<file path="src/rtl/level_sensor_filter_if.sv">
// level_sensor_filter_if
// ----------------------
// Bundles the signals between the float-switch conditioning stage and the
// rest of the system. The raw contacts and the fault-clear request go into
// the filter. The clean levels, the indicator code and the fault flag come out.
//
// Signals:
//   ug_ll_raw    raw underground low-level switch (1 = water present), async
//   uh_hl_raw    raw overhead high-level switch (1 = at/above high mark), async
//   uh_ll_raw    raw overhead low-level switch (1 = at/above low mark), async
//   fault_clr    synchronous request to clear a latched sensor fault
//   ug_ll        filtered underground level, forced 0 while sensor_fault = 1
//   uh_hl        debounced overhead high level
//   uh_ll        debounced overhead low level
//   uh_level     indicator code: 0 empty, 1 mid, 2 full, 3 invalid
//   sensor_fault latched plausibility fault
//
// Modports:
//   slave  - the filter itself
//   master - whatever drives the raw contacts and consumes the results

interface level_sensor_filter_if;
   logic       ug_ll_raw;
   logic       uh_hl_raw;
   logic       uh_ll_raw;
   logic       fault_clr;
   logic       ug_ll;
   logic       uh_hl;
   logic       uh_ll;
   logic [1:0] uh_level;
   logic       sensor_fault;

   modport slave (
      input  ug_ll_raw,
      input  uh_hl_raw,
      input  uh_ll_raw,
      input  fault_clr,
      output ug_ll,
      output uh_hl,
      output uh_ll,
      output uh_level,
      output sensor_fault
   );

   modport master (
      output ug_ll_raw,
      output uh_hl_raw,
      output uh_ll_raw,
      output fault_clr,
      input  ug_ll,
      input  uh_hl,
      input  uh_ll,
      input  uh_level,
      input  sensor_fault
   );
endinterface

</file>
<file path="src/rtl/level_sensor_filter.sv">
// level_sensor_filter
// -------------------
// Conditioning stage that sits in front of the pump controller. It takes the
// three raw float-switch contacts and gives each one a 2-flop synchroniser
// and a debouncer. The stage then checks the overhead pair for plausibility.
// If the high switch stays wet while the low switch reads dry for long
// enough, a sensor fault latches. The fault holds the underground level at 0,
// so the controller sees the pump-safe condition.
//
// Ports:
//   clk       system clock, everything on the rising edge
//   rst       asynchronous active-high reset
//   sensorBus level_sensor_filter_if.slave (raw contacts, fault_clr, results)
//
// Parameters:
//   DEBOUNCE_CYCLES  consecutive disagreeing cycles before a debounced value
//                    flips (must be at least 2)
//   FAULT_CYCLES     consecutive implausible cycles before the fault latches
//                    (must be at least 1)

module level_sensor_filter #(
   parameter int DEBOUNCE_CYCLES = 16,
   parameter int FAULT_CYCLES    = 64
) (
   input logic                  clk,
   input logic                  rst,
   level_sensor_filter_if.slave sensorBus
);

   localparam int CNT_W = $clog2(DEBOUNCE_CYCLES);
   localparam int FC_W  = $clog2(FAULT_CYCLES + 1);

   localparam logic [CNT_W-1:0] CNT_LAST = CNT_W'(DEBOUNCE_CYCLES - 1);
   localparam logic [FC_W-1:0]  FC_MAX   = FC_W'(FAULT_CYCLES);
   localparam logic [FC_W-1:0]  FC_LAST  = FC_W'(FAULT_CYCLES - 1);

   localparam int CH_UG = 0;
   localparam int CH_HL = 1;
   localparam int CH_LL = 2;

   logic [2:0]       rawVec;
   logic [2:0]       syncA_q;
   logic [2:0]       syncB_q;
   logic [2:0]       db_q;
   logic [2:0]       db_d;
   logic [CNT_W-1:0] cnt_q [3];
   logic [CNT_W-1:0] cnt_d [3];
   logic [FC_W-1:0]  fcnt_q;
   logic [FC_W-1:0]  fcnt_d;
   logic             fault_q;
   logic             fault_d;
   logic             imp;
   logic             setFault;

   assign rawVec = {sensorBus.uh_ll_raw, sensorBus.uh_hl_raw, sensorBus.ug_ll_raw};

   // Two-stage synchroniser for all three contacts. The contacts are
   // asynchronous to clk, so only syncB_q is used by the logic below.
   always_ff @(posedge clk or posedge rst) begin
      if (rst) begin
         syncA_q <= '0;
         syncB_q <= '0;
      end else begin
         syncA_q <= rawVec;
         syncB_q <= syncA_q;
      end
   end

   // Debounce next-state, with each channel handled independently. The
   // counter tracks how long the synchronised input has disagreed with the
   // debounced value. Any agreement sends the count back to zero, so only an
   // unbroken run of DEBOUNCE_CYCLES disagreeing cycles flips the value.
   always_comb begin
      db_d = db_q;
      for (int ch = 0; ch < 3; ch++) begin
         cnt_d[ch] = cnt_q[ch];
         if (syncB_q[ch] == db_q[ch]) begin
            cnt_d[ch] = '0;
         end else if (cnt_q[ch] == CNT_LAST) begin
            db_d[ch]  = syncB_q[ch];
            cnt_d[ch] = '0;
         end else begin
            cnt_d[ch] = cnt_q[ch] + CNT_W'(1);
         end
      end
   end

   // High switch wet while the low switch is dry cannot happen with a healthy
   // tank. This is judged on the debounced values, so switch bounce alone
   // never counts toward a fault.
   assign imp      = db_q[CH_HL] & ~db_q[CH_LL];
   assign setFault = imp && (fcnt_q == FC_LAST);

   // Fault counter and latch next-state. The counter saturates, so a fault
   // that is held with imp still present does not wrap around. A clear is
   // honoured only once the overhead pair reads plausible again. Setting
   // needs imp and clearing needs its absence, so a set on the same edge as
   // a clear request always wins.
   always_comb begin
      fcnt_d  = fcnt_q;
      fault_d = fault_q;
      if (!imp) begin
         fcnt_d = '0;
      end else if (fcnt_q != FC_MAX) begin
         fcnt_d = fcnt_q + FC_W'(1);
      end
      if (setFault) begin
         fault_d = 1'b1;
      end else if (sensorBus.fault_clr && !imp) begin
         fault_d = 1'b0;
         fcnt_d  = '0;
      end
   end

   // State registers for the debouncers and the fault logic. Reset discards
   // any partly finished debounce or fault count.
   always_ff @(posedge clk or posedge rst) begin
      if (rst) begin
         db_q    <= '0;
         fcnt_q  <= '0;
         fault_q <= 1'b0;
         for (int ch = 0; ch < 3; ch++) begin
            cnt_q[ch] <= '0;
         end
      end else begin
         db_q    <= db_d;
         fcnt_q  <= fcnt_d;
         fault_q <= fault_d;
         for (int ch = 0; ch < 3; ch++) begin
            cnt_q[ch] <= cnt_d[ch];
         end
      end
   end

   // The underground level is masked by the fault, so it drops in the same
   // cycle the fault rises. The overhead levels are never masked, so the
   // indicator still shows the invalid code while the fault is active.
   assign sensorBus.ug_ll        = db_q[CH_UG] & ~fault_q;
   assign sensorBus.uh_hl        = db_q[CH_HL];
   assign sensorBus.uh_ll        = db_q[CH_LL];
   assign sensorBus.sensor_fault = fault_q;

   // Indicator code from the {high, low} debounced pair.
   always_comb begin
      sensorBus.uh_level = 2'd0;
      case ({db_q[CH_HL], db_q[CH_LL]})
         2'b00:   sensorBus.uh_level = 2'd0;
         2'b01:   sensorBus.uh_level = 2'd1;
         2'b11:   sensorBus.uh_level = 2'd2;
         default: sensorBus.uh_level = 2'd3;
      endcase
   end

endmodule

</file>
<file path="src/flat_wrapper.sv">
// flat-port wrapper written by rule: the top's interface ports become plain ports
module level_sensor_filter_flat 
#(
   parameter int DEBOUNCE_CYCLES = 16,
   parameter int FAULT_CYCLES    = 64
)
  (clk, rst, sensorBus_ug_ll_raw, sensorBus_uh_hl_raw, sensorBus_uh_ll_raw, sensorBus_fault_clr, sensorBus_ug_ll, sensorBus_uh_hl, sensorBus_uh_ll, sensorBus_uh_level, sensorBus_sensor_fault);
  level_sensor_filter_if sensorBus_i ();
  input logic clk;
  input logic rst;
  input wire logic [$bits(sensorBus_i.ug_ll_raw)-1:0] sensorBus_ug_ll_raw;
  input wire logic [$bits(sensorBus_i.uh_hl_raw)-1:0] sensorBus_uh_hl_raw;
  input wire logic [$bits(sensorBus_i.uh_ll_raw)-1:0] sensorBus_uh_ll_raw;
  input wire logic [$bits(sensorBus_i.fault_clr)-1:0] sensorBus_fault_clr;
  output wire logic [$bits(sensorBus_i.ug_ll)-1:0] sensorBus_ug_ll;
  output wire logic [$bits(sensorBus_i.uh_hl)-1:0] sensorBus_uh_hl;
  output wire logic [$bits(sensorBus_i.uh_ll)-1:0] sensorBus_uh_ll;
  output wire logic [$bits(sensorBus_i.uh_level)-1:0] sensorBus_uh_level;
  output wire logic [$bits(sensorBus_i.sensor_fault)-1:0] sensorBus_sensor_fault;
  assign sensorBus_i.ug_ll_raw = sensorBus_ug_ll_raw;
  assign sensorBus_i.uh_hl_raw = sensorBus_uh_hl_raw;
  assign sensorBus_i.uh_ll_raw = sensorBus_uh_ll_raw;
  assign sensorBus_i.fault_clr = sensorBus_fault_clr;
  assign sensorBus_ug_ll = sensorBus_i.ug_ll;
  assign sensorBus_uh_hl = sensorBus_i.uh_hl;
  assign sensorBus_uh_ll = sensorBus_i.uh_ll;
  assign sensorBus_uh_level = sensorBus_i.uh_level;
  assign sensorBus_sensor_fault = sensorBus_i.sensor_fault;
  level_sensor_filter #(.DEBOUNCE_CYCLES(DEBOUNCE_CYCLES), .FAULT_CYCLES(FAULT_CYCLES)) u_core (.clk(clk), .rst(rst), .sensorBus(sensorBus_i));
endmodule
</file>
<file path="config.mk">
export PLATFORM = ihp-sg13g2
export DESIGN_NAME = level_sensor_filter_flat
export DESIGN_NICKNAME = d
export VERILOG_FILES = /design/src/rtl/level_sensor_filter_if.sv /design/src/rtl/level_sensor_filter.sv /design/src/flat_wrapper.sv
export SDC_FILE = /design/constraint.sdc
export NUM_CORES = 1
export LEC_CHECK = 0
export BUFFER_PORTS_ARGS = -buffer_cell sg13g2_buf_2
export CAP_MARGIN = 10
export CORE_MARGIN = 20
export CORE_UTILIZATION = 39
export CTS_BUF_LIST = sg13g2_buf_16
export DETAILED_ROUTE_END_ITERATION = 8
export PLACE_DENSITY = 0.63
export SYNTH_ARGS = -nofsm -noshare
export SYNTH_HDL_FRONTEND = slang
export SYNTH_SLANG_ARGS = --single-unit
</file>
<file path="constraint.sdc">
create_clock -name clk -period 2.35 [get_ports clk]
set_input_delay 0 -clock clk [delete_from_list [all_inputs] [get_ports clk]]
set_output_delay 0 -clock clk [all_outputs]
set_load 0.01 [all_outputs]
</file>
==> out/qor.yml, run 1 <==
place_hpwl_mm: 1.95
skew_ns: 0.00195
synth_cell_type_count: 20
start_util_pct: 42.8
drtIter0Drc: 24
grt_pass1_vias: 808
drv_fanout: 0
fin_crit_ns: 0.880
grt_pass1_wl_mm: 4.73
drc: 0
yosys_warnings: 1
dieWidth_um: 114
post_drt_wl_per_cell_um: 21.2
rsz0062_at_grt: "no"
viasPerCell: 5.80
ant_nets: 0
finalWirelength_mm: 2.71
busiest_layer: "Metal2"
cts_htree_levels: 3
finalSetupTns_ns: 0
ys_seq_area_share_pct: 66.0
start_kind: "register"
power.leakage_uw: 0.165
setup_viol_count_final: 0
seqPwrFrac_pct: 47.6
drv_cap: 0
wl_metal4_um: 0
final_max_slew_viol_count: 0
well_tap_count: 0
vias: 742
p_int_uw: 1260
dr_wl_metal3_mm: 1.21
syn_to_final_growth_pct: 28.0
num_rows: 18
use_metal2_pct: 8.64
stdcell_area_um2: 2760
syn_nets: 104
syn_area_um2: 2150
worstSetupPathType: "reg2reg"
p_switching_uw: 203
place.gp.congestion: 0.487
die_h_um: 114
status: "completed"
cp.required_ns: 2.39
holdWs_ns: 0.0808
layout-drive-gt1-share_pct: 17.2
grt_max_degree: 9
avgSynthCellArea_um2: 22.0
drt_first_pass_iters: 2
finalHoldViolCount: 0
power_density_nw_per_um2: 530
clockRootBuffer: "buf_16"
use_metal4_pct: 0
timing.final.crit_share_pct: 37.4
hold_class: "in2reg"
cts.path.max_buffers: 2
antenna_cells: 0
synth_cells: 98
final_nets: 133
cts_resized: 0
cts-buffers-inserted: 9
fmax_mhz: 1140
grt_antenna_before_repair: 0
cp-end-kind: "register"
gr-total-overflow: 0
core_um2: 5030
critPathArrivalTime_ns: 0.92
vdd_drop_max_mv: 2.11
track_usage_pct: 3.51
placed_area_um2: 2280
final_core_util_pct: 54.8
cts_tree: "built"
p_clk_share_pct: 50.6
yosys_register_bits: 29
clk_pin_slew_ns: 0.02
grt_use_metal3_pct: 5.74
p_sw_share_pct: 13.9
slew-limit-headroom_pct: 90.9
wl_metal2_mm: 1.50
comb_power_share_pct: 1.8
tightest_slew_ns: 0.228
cts.sinks: 29
pin_count: 12
cp_max_fo: 6
insertion_delay_ns: 0.16
io_buffers: 11
dieArea_um2: 13100
synth_stat cells (all sizes together):
master / instances / area [um^2]
nand3b: 1 / 12.7
xnor2: 8 / 116
nand2: 6 / 43.5
mux2: 3 / 54.4
or2: 2 / 18.1
nor2b: 1 / 9.07
a21oi: 2 / 18.1
inv: 3 / 16.3
nand4: 4 / 43.5
buf: 1 / 7.26
nor4: 2 / 32.7
a21o: 2 / 25.4
and4: 1 / 14.5
nand2b: 1 / 14.5
nor2: 18 / 131
nand3: 4 / 36.3
o21ai: 1 / 9.07
xor2: 9 / 131
dfrbpq: 29 / 1420
power by group through the flow:
stage	Clock [uW]	Sequential (uW)	Combinational, uW
3_5_place_dp	0	699	23.6
3_3_place_gp	0	699	22.7
4_1_cts	748	695	26.7
2_1_floorplan	0	697	16.1
6_report	739	695	26.3
5_1_grt	768	696	29.5
worst max-delay path: stages, from the launching register on:
cell and delay (ns):
dfrbpq_1 0.24, nand4_1 0.22, nor4_2 0.19, a21o_1 0.12
state kept, by name, summed over array words and instances, names as in the netlist:
| register | count |
|---|---|
| u_core.cnt_q | 12 |
| u_core.fcnt_q | 7 |
| u_core.db_q | 3 |
| u_core.syncA_q | 3 |
| u_core.syncB_q | 3 |
| u_core.sensorBus.sensor_fault | 1 |
layout make-up:
type	count	area, um^2
clock buffers	9	408
multi-input cells	65	709
repair buffers	19	185
clock inverters	3	16.3
flip-flops and latches	29	1420
inverters	3	16.3
fillers	256	2270
cell usage in the layout, fill, tap and decap left out, drive strengths merged:
master / instances
a21o: 2
nand2: 6
dlygate4sd3: 3
buf: 25
xnor2: 8
nand3b: 1
nand2b: 1
inv: 6
nor2: 18
or2: 2
xor2: 9
and4: 1
nand4: 4
nand3: 4
nor4: 2
a21oi: 2
mux2: 3
dfrbpq: 29
nor2b: 1
o21ai: 1
what timing repair did:
action,CTS,global route
endpoints found under the hold margin,3,0
hold buffers,3,0
setup buffers,0,0
cells by family after synthesis:
| family | synth area share, % |
|---|---|
| XOR/XNOR | 11.5 |
| buffers and inverters | 1.10 |
| multiplexers | 2.53 |
| AO/OA/AOI/OAI | 2.44 |
| AND/OR/NAND/NOR | 16.5 |
| flip-flops | 66.0 |
per-stage QoR:
stage               total power, uW  cells  worst slack (ns)
global route                   1490    128              1.42
floorplan                       713     98              1.59
CTS                            1470    128              1.48
global placement                721    113              1.56
detailed placement              723    113              1.50
finish                         1460    128              1.47
worst paths after layout:
path / from / end / slack (ns) / cells after the start
max: u_core.fcnt_q[0] / u_core.fcnt_q[6] / 1.47 / 3
min: sensorBus_fault_clr / u_core.sensorBus.sensor_fault / 0.08 / 3
max reg2reg: u_core.fcnt_q[0] / u_core.fcnt_q[6] / 1.47 / 3
min reg2reg: u_core.syncA_q[0] / u_core.syncB_q[0] / 0.19 / 0
max in group asynchronous: rst / u_core.syncB_q[1] / 1.75 / 4
min in group asynchronous: rst / u_core.cnt_q[9] / 0.11 / 2
metal layers:
metal / up-vias / share of wire, %
Metal4: 0 / 0
Metal2: 335 / 55
Metal3: 0 / 45
Metal1: 407 / -
Metal5: - / 0
Note: power is estimated with default switching activity, not from simulation.
==> run 2: changes to the inputs <==
--- a/config.mk
+++ b/config.mk
@@ -5,6 +5,7 @@
 export SDC_FILE = /design/constraint.sdc
 export NUM_CORES = 1
 export LEC_CHECK = 0
+export ABC_AREA = 1
 export BUFFER_PORTS_ARGS = -buffer_cell sg13g2_buf_2
 export CAP_MARGIN = 10
 export CORE_MARGIN = 20
==> constraint.sdc (replaced) <==
create_clock -name clk -period 0.9 [get_ports clk]
set_input_delay 0 -clock clk [delete_from_list [all_inputs] [get_ports clk]]
set_output_delay 0 -clock clk [all_outputs]
set_load 0.01 [all_outputs]
==> out/qor.yml, run 2 <==
yosys_warnings: 1
slowest_delay_ns: 0.20
largest_reg_flops: 12
rsz0062_at_grt: "no"
synth_ff_type: "dfrbpq_1"
final_common_cell: "dfrbpq_1"
cp-end-kind: "register"
num_rows: 18
stdcell_area_um2: 2710
synthXorXnorAreaFrac_pct: 2.74
setup_viol_count_final: 0
power.leakage_uw: 0.165
cts_tree: "built"
regMostFlops: "u_core.cnt_q"
track_usage_pct: 3.44
pin_count: 12
slew-limit-headroom_pct: 92.8
ant_nets: 0
yosys.cell_count.top_type: "dfrbpq_1"
tightest_slew_ns: 0.181
synth_comb_area_leader: "simple AND/OR/NAND/NOR gates"
syn_nets: 120
grt_pass1_wl_mm: 4.60
hp-start: "sensorBus_fault_clr"
synth_area_leader_cell: "dfrbpq_1"
rr_endpoint: "u_core.fcnt_q[5]"
core_um2: 5000
yosys.area_share.simple_pct: 23.0
holdPathStages: 4
finalHoldViolCount: 0
cp.required_ns: 0.93
crit_slowest_cell: "dfrbpq_1"
seq_area_um2: 1420
fmax_mhz: 1270
r2r-start: "u_core.fcnt_q[0]"
viasPerCell: 5.57
synth_cells: 114
final_max_slew_viol_count: 0
dieWidth_um: 114
reg_top3: "u_core.cnt_q (12), u_core.fcnt_q (7)"
cts-buffers-inserted: 9
reg2reg_depth: 5
syn_area_um2: 2120
drc: 0
well_tap_count: 0
start_util_pct: 42.4
io_buffers: 11
drtIter0Drc: 28
final_cell_count_no_fill: 142
synth_common_cells: "dfrbpq_1 (29), nor2_1 (16), inv_1 (15)"
synth_cell_type_count: 18
critPathArrivalTime_ns: 0.82
power_uw: 3780
clk_pin_slew_ns: 0.02
finalSetupTns_ns: 0
ys_seq_area_share_pct: 67.0
drt_first_pass_iters: 4
placed_area_um2: 2240
finalWirelength_mm: 2.58
crit_chain: "nand2_2, nor3_2, nand2_1, nand2b_1, nor2b_1"
grt_pass1_vias: 815
post_drt_wl_per_cell_um: 18.2
drv_cap: 0
cp_max_fo: 5
cts.sinks: 29
die_h_um: 114
avgSynthCellArea_um2: 18.6
yosys_register_bits: 29
cts.path.max_buffers: 2
syn_to_final_growth_pct: 28.0
layout-drive-gt1-share_pct: 18.3
gr-total-overflow: 0
vdd_drop_max_mv: 5.28
dieArea_um2: 12900
hold_class: "in2reg"
grt_antenna_before_repair: 0
status: "completed"
place.gp.congestion: 0.477
drv_fanout: 0
power_density_nw_per_um2: 1390
insertion_delay_ns: 0.16
antenna_cells: 0
fin_crit_ns: 0.785
synthMuxAreaShare_pct: 0
synth_top_cell_area_share_pct: 67.0
placed_cells: 127
path_buf_inv: 0
multi_input_area_um2: 610
clockRootBuffer: "buf_16"
final_cell_mix: "dfrbpq_1 (29), inv_1 (18), nor2_1 (16)"
hold_end: "u_core.sensorBus.sensor_fault"
fillers: 258
vias: 791
place_hpwl_mm: 1.89
synth_compound_area_share_pct: 3.00
path_delay_family: "simple AND/OR/NAND/NOR gates"
grt_max_degree: 9
cts_htree_levels: 3
skew_ns: 0.00127
worst_slack_ns: 0.115
worstSetupPathType: "reg2reg"
timing.final.crit_share_pct: 87.2
start_kind: "register"
dp_slack_ns: 0.122
final_nets: 147
ys_top_cells_by_area: "dfrbpq_1 (67%), nor3_1 (5.6%), nor2_1 (5.5%), nand2_1 (4.8%), inv_1 (3.9%)"
rrSetupSlack_ns: 0.12
post_cts.repair.setup_buffers: 0
## run 2: what timing repair did
action | 4_1_cts | 5_1_grt
hold buffers | 3 | 0
resized for setup | 0 | 0
hold endpoints to repair | 3 | 0
## run 2: power breakdown
group	switching, uW	total, uW	internal (uW)
Clock	466	1920	1460
Combinational	33.2	63.5	30.3
Sequential	12.0	1790	1780
## run 2: kinds of logic after synthesis
group | count (synthesis)
AOI/OAI and AO/OA | 7
xor gates and xnor gates | 4
buffers and inverters | 16
DFF | 29
and+or+nand+nor | 58
## run 2: tightest hold or removal path: stages
cell	delay (ns)
buf_2	0.06
inv_1	0.03
o21ai_1	0.06
nand2_1	0.04
## run 2: how the worst max path moves through the flow
stage	start	endpoint	slack, ns	depth (start not counted)
3_3_place_gp	u_core.fcnt_q[0]	u_core.fcnt_q[5]	0.14	5
3_5_place_dp	u_core.fcnt_q[0]	u_core.fcnt_q[5]	0.12	5
6_report	u_core.fcnt_q[0]	u_core.fcnt_q[5]	0.12	5
2_1_floorplan	rst	u_core.cnt_q[0]	0.19	1
5_1_grt	u_core.db_q[2]	u_core.fcnt_q[6]	0.02	5
4_1_cts	u_core.fcnt_q[0]	u_core.fcnt_q[5]	0.11	5
## run 2: through the flow
| step | utilization, % | hold WS, ns |
|---|---|---|
| 5_1_grt | 54.3 | 0.0950 |
| 3_3_place_gp | 44.8 | 0.0907 |
| 4_1_cts | 54.3 | 0.0826 |
| 3_5_place_dp | 44.8 | 0.0915 |
| 2_1_floorplan | - | 0.0322 |
| 6_report | 54.3 | 0.0883 |
## run 2: metal layers
| layer | wire length, um | share of wire [%] | vias up | global-route usage [%] |
|---|---|---|---|---|
| Metal3 | 1080 | 42 | 6 | 5.10 |
| Metal1 | - | - | 437 | - |
| Metal5 | 0 | 0 | - | 0 |
| Metal4 | 16 | 0.62 | 0 | 0 |
| Metal2 | 1480 | 57 | 348 | 9.17 |
## run 2: layout make-up
type | instances | share of cell area (%)
clock buffer | 9 | 15.1
clock inverter | 3 | 0.602
inverter | 15 | 3.01
multi-input combinational | 69 | 22.5
sequential | 29 | 52.4
timing repair buffer | 17 | 6.49
==> run 3: changes to the inputs <==
--- a/config.mk
+++ b/config.mk
@@ -13,6 +13,7 @@
 export CTS_BUF_LIST = sg13g2_buf_16
 export DETAILED_ROUTE_END_ITERATION = 8
 export PLACE_DENSITY = 0.63
+export RECOVER_POWER = 25
 export SYNTH_ARGS = -nofsm -noshare
 export SYNTH_HDL_FRONTEND = slang
 export SYNTH_SLANG_ARGS = --single-unit
==> constraint.sdc (replaced) <==
create_clock -name clk -period 0.9 [get_ports clk]
set_input_delay 0.18 -clock clk [delete_from_list [all_inputs] [get_ports clk]]
set_output_delay 0.18 -clock clk [all_outputs]
set_load 0.01 [all_outputs]
==> out/qor.yml, run 3 (synthesis results as in run 2) <==
status: "completed"
hold_class: "in2reg"
busiest_layer: "Metal2"
cts_htree_levels: 3
num_rows: 18
cts.path.max_buffers: 2
p_switching_uw: 509
cp.required_ns: 0.72
r2r-start: "u_core.db_q[2]"
use_metal4_pct: 0
cp_max_fo: 4
fin_crit_ns: 0.788
cts-buffers-inserted: 9
path_delay_family: "flip-flops"
cp-end-kind: "output port"
dp_slack_ns: 0.114
antenna_cells: 0
worst_slack_ns: 0.112
place.gp.congestion: 0.488
stdcell_area_um2: 2680
well_tap_count: 0
core_um2: 5000
drc: 0
power.leakage_uw: 0.165
hold_buffers: 0
viasPerCell: 5.49
gr-total-overflow: 0
grt_antenna_before_repair: 0
fillers: 267
hp-start: "sensorBus_uh_hl_raw"
placed_cells: 129
p_sw_share_pct: 13.5
vias: 774
largest_reg_flops: 12
rsz0062_at_grt: "no"
final_max_slew_viol_count: 0
p_int_uw: 3260
regMostFlops: "u_core.cnt_q"
grt_use_metal3_pct: 5.56
final_cell_count_no_fill: 141
slowest_delay_ns: 0.22
ant_nets: 0
drt_first_pass_iters: 4
timing.final.crit_share_pct: 87.6
rrSetupSlack_ns: 0.12
track_usage_pct: 3.43
clk_pin_slew_ns: 0.02
slew-limit-headroom_pct: 92.9
seqPwrFrac_pct: 47.6
post_drt_wl_per_cell_um: 19.3
p_clk_share_pct: 50.9
hold_end: "u_core.syncA_q[1]"
seq_area_um2: 1420
reg2reg_depth: 5
post_cts.repair.setup_buffers: 0
clockRootBuffer: "buf_16"
final_nets: 146
grt_pass1_wl_mm: 4.51
skew_ns: 0.00170
setup_viol_count_final: 0
finalHoldViolCount: 0
reg_top3: "u_core.cnt_q (12), u_core.fcnt_q (7)"
pin_count: 12
fmax_mhz: 1270
cts_resized: 0
worstSetupPathType: "reg2out"
layout-drive-gt1-share_pct: 17.7
dieWidth_um: 114
crit_slowest_cell: "dfrbpq_1"
die_h_um: 114
rr_endpoint: "u_core.sensorBus.sensor_fault"
path_buf_inv: 1
dieArea_um2: 12900
start_util_pct: 42.4
drtIter0Drc: 21
use_metal2_pct: 8.52
placed_area_um2: 2280
cts_tree: "built"
syn_to_final_growth_pct: 26.3
grt_pass1_vias: 804
place_hpwl_mm: 2.03
comb_power_share_pct: 1.5
final_cell_mix: "dfrbpq_1 (29), inv_1 (18), nor2_1 (16)"
final_common_cell: "dfrbpq_1"
io_buffers: 11
holdPathStages: 1
grt_max_degree: 9
path_depth: 2
power_density_nw_per_um2: 1410
critPathArrivalTime_ns: 0.61
insertion_delay_ns: 0.15
cts.sinks: 29
start_kind: "register"
drv_cap: 0
crit_chain: "xor2_1, buf_2"
drv_fanout: 0
finalSetupTns_ns: 0
multi_input_area_um2: 610
finalWirelength_mm: 2.72
tightest_slew_ns: 0.179
vdd_drop_max_mv: 12.4
run 3: layer usage:
layer | routed length [um] | up-vias
Metal5 | 0 | -
Metal1 | - | 433
Metal4 | 0 | 0
Metal3 | 1170 | 0
Metal2 | 1540 | 341
run 3: worst max-delay path by stage:
| stage | startpoint | endpoint | slack (ns) |
|---|---|---|---|
| 2_1_floorplan | rst | u_core.cnt_q[0] | 0.01 |
| 3_3_place_gp | u_core.db_q[2] | u_core.fcnt_q[6] | 0.13 |
| 3_5_place_dp | u_core.db_q[2] | u_core.sensorBus.sensor_fault | 0.11 |
| 4_1_cts | u_core.db_q[2] | sensorBus_uh_level[0] | 0.09 |
| 5_1_grt | u_core.fcnt_q[2] | u_core.fcnt_q[6] | 0.02 |
| 6_report | u_core.db_q[2] | sensorBus_uh_level[0] | 0.11 |
run 3: through the flow:
step | hold WS (ns) | utilization [%] | power, uW
after floorplan | 0.184 | - | 1840
after global placement | 0.185 | 45.7 | 1870
after detailed placement | 0.186 | 45.7 | 1870
after CTS | 0.103 | 54.2 | 3810
after global routing | 0.0897 | 53.6 | 3860
final | 0.113 | 53.6 | 3770
run 3: power by group through the flow:
stage          Combinational [uW]  Sequential (uW)  Clock, uW
6_report                     56.3             1800       1920
2_1_floorplan                37.3             1800          0
3_3_place_gp                 62.8             1810          0
3_5_place_dp                 64.5             1810          0
4_1_cts                      64.7             1800       1950
5_1_grt                      62.8             1800       2000
run 3: area by class of cell:
| cell class | count | area share (%) |
|---|---|---|
| Clock buffer | 9 | 15.3 |
| Clock inverter | 3 | 0.610 |
| Inverter | 15 | 3.05 |
| Multi-Input combinational cell | 69 | 22.8 |
| Sequential cell | 29 | 53.1 |
| Timing Repair Buffer | 16 | 5.22 |
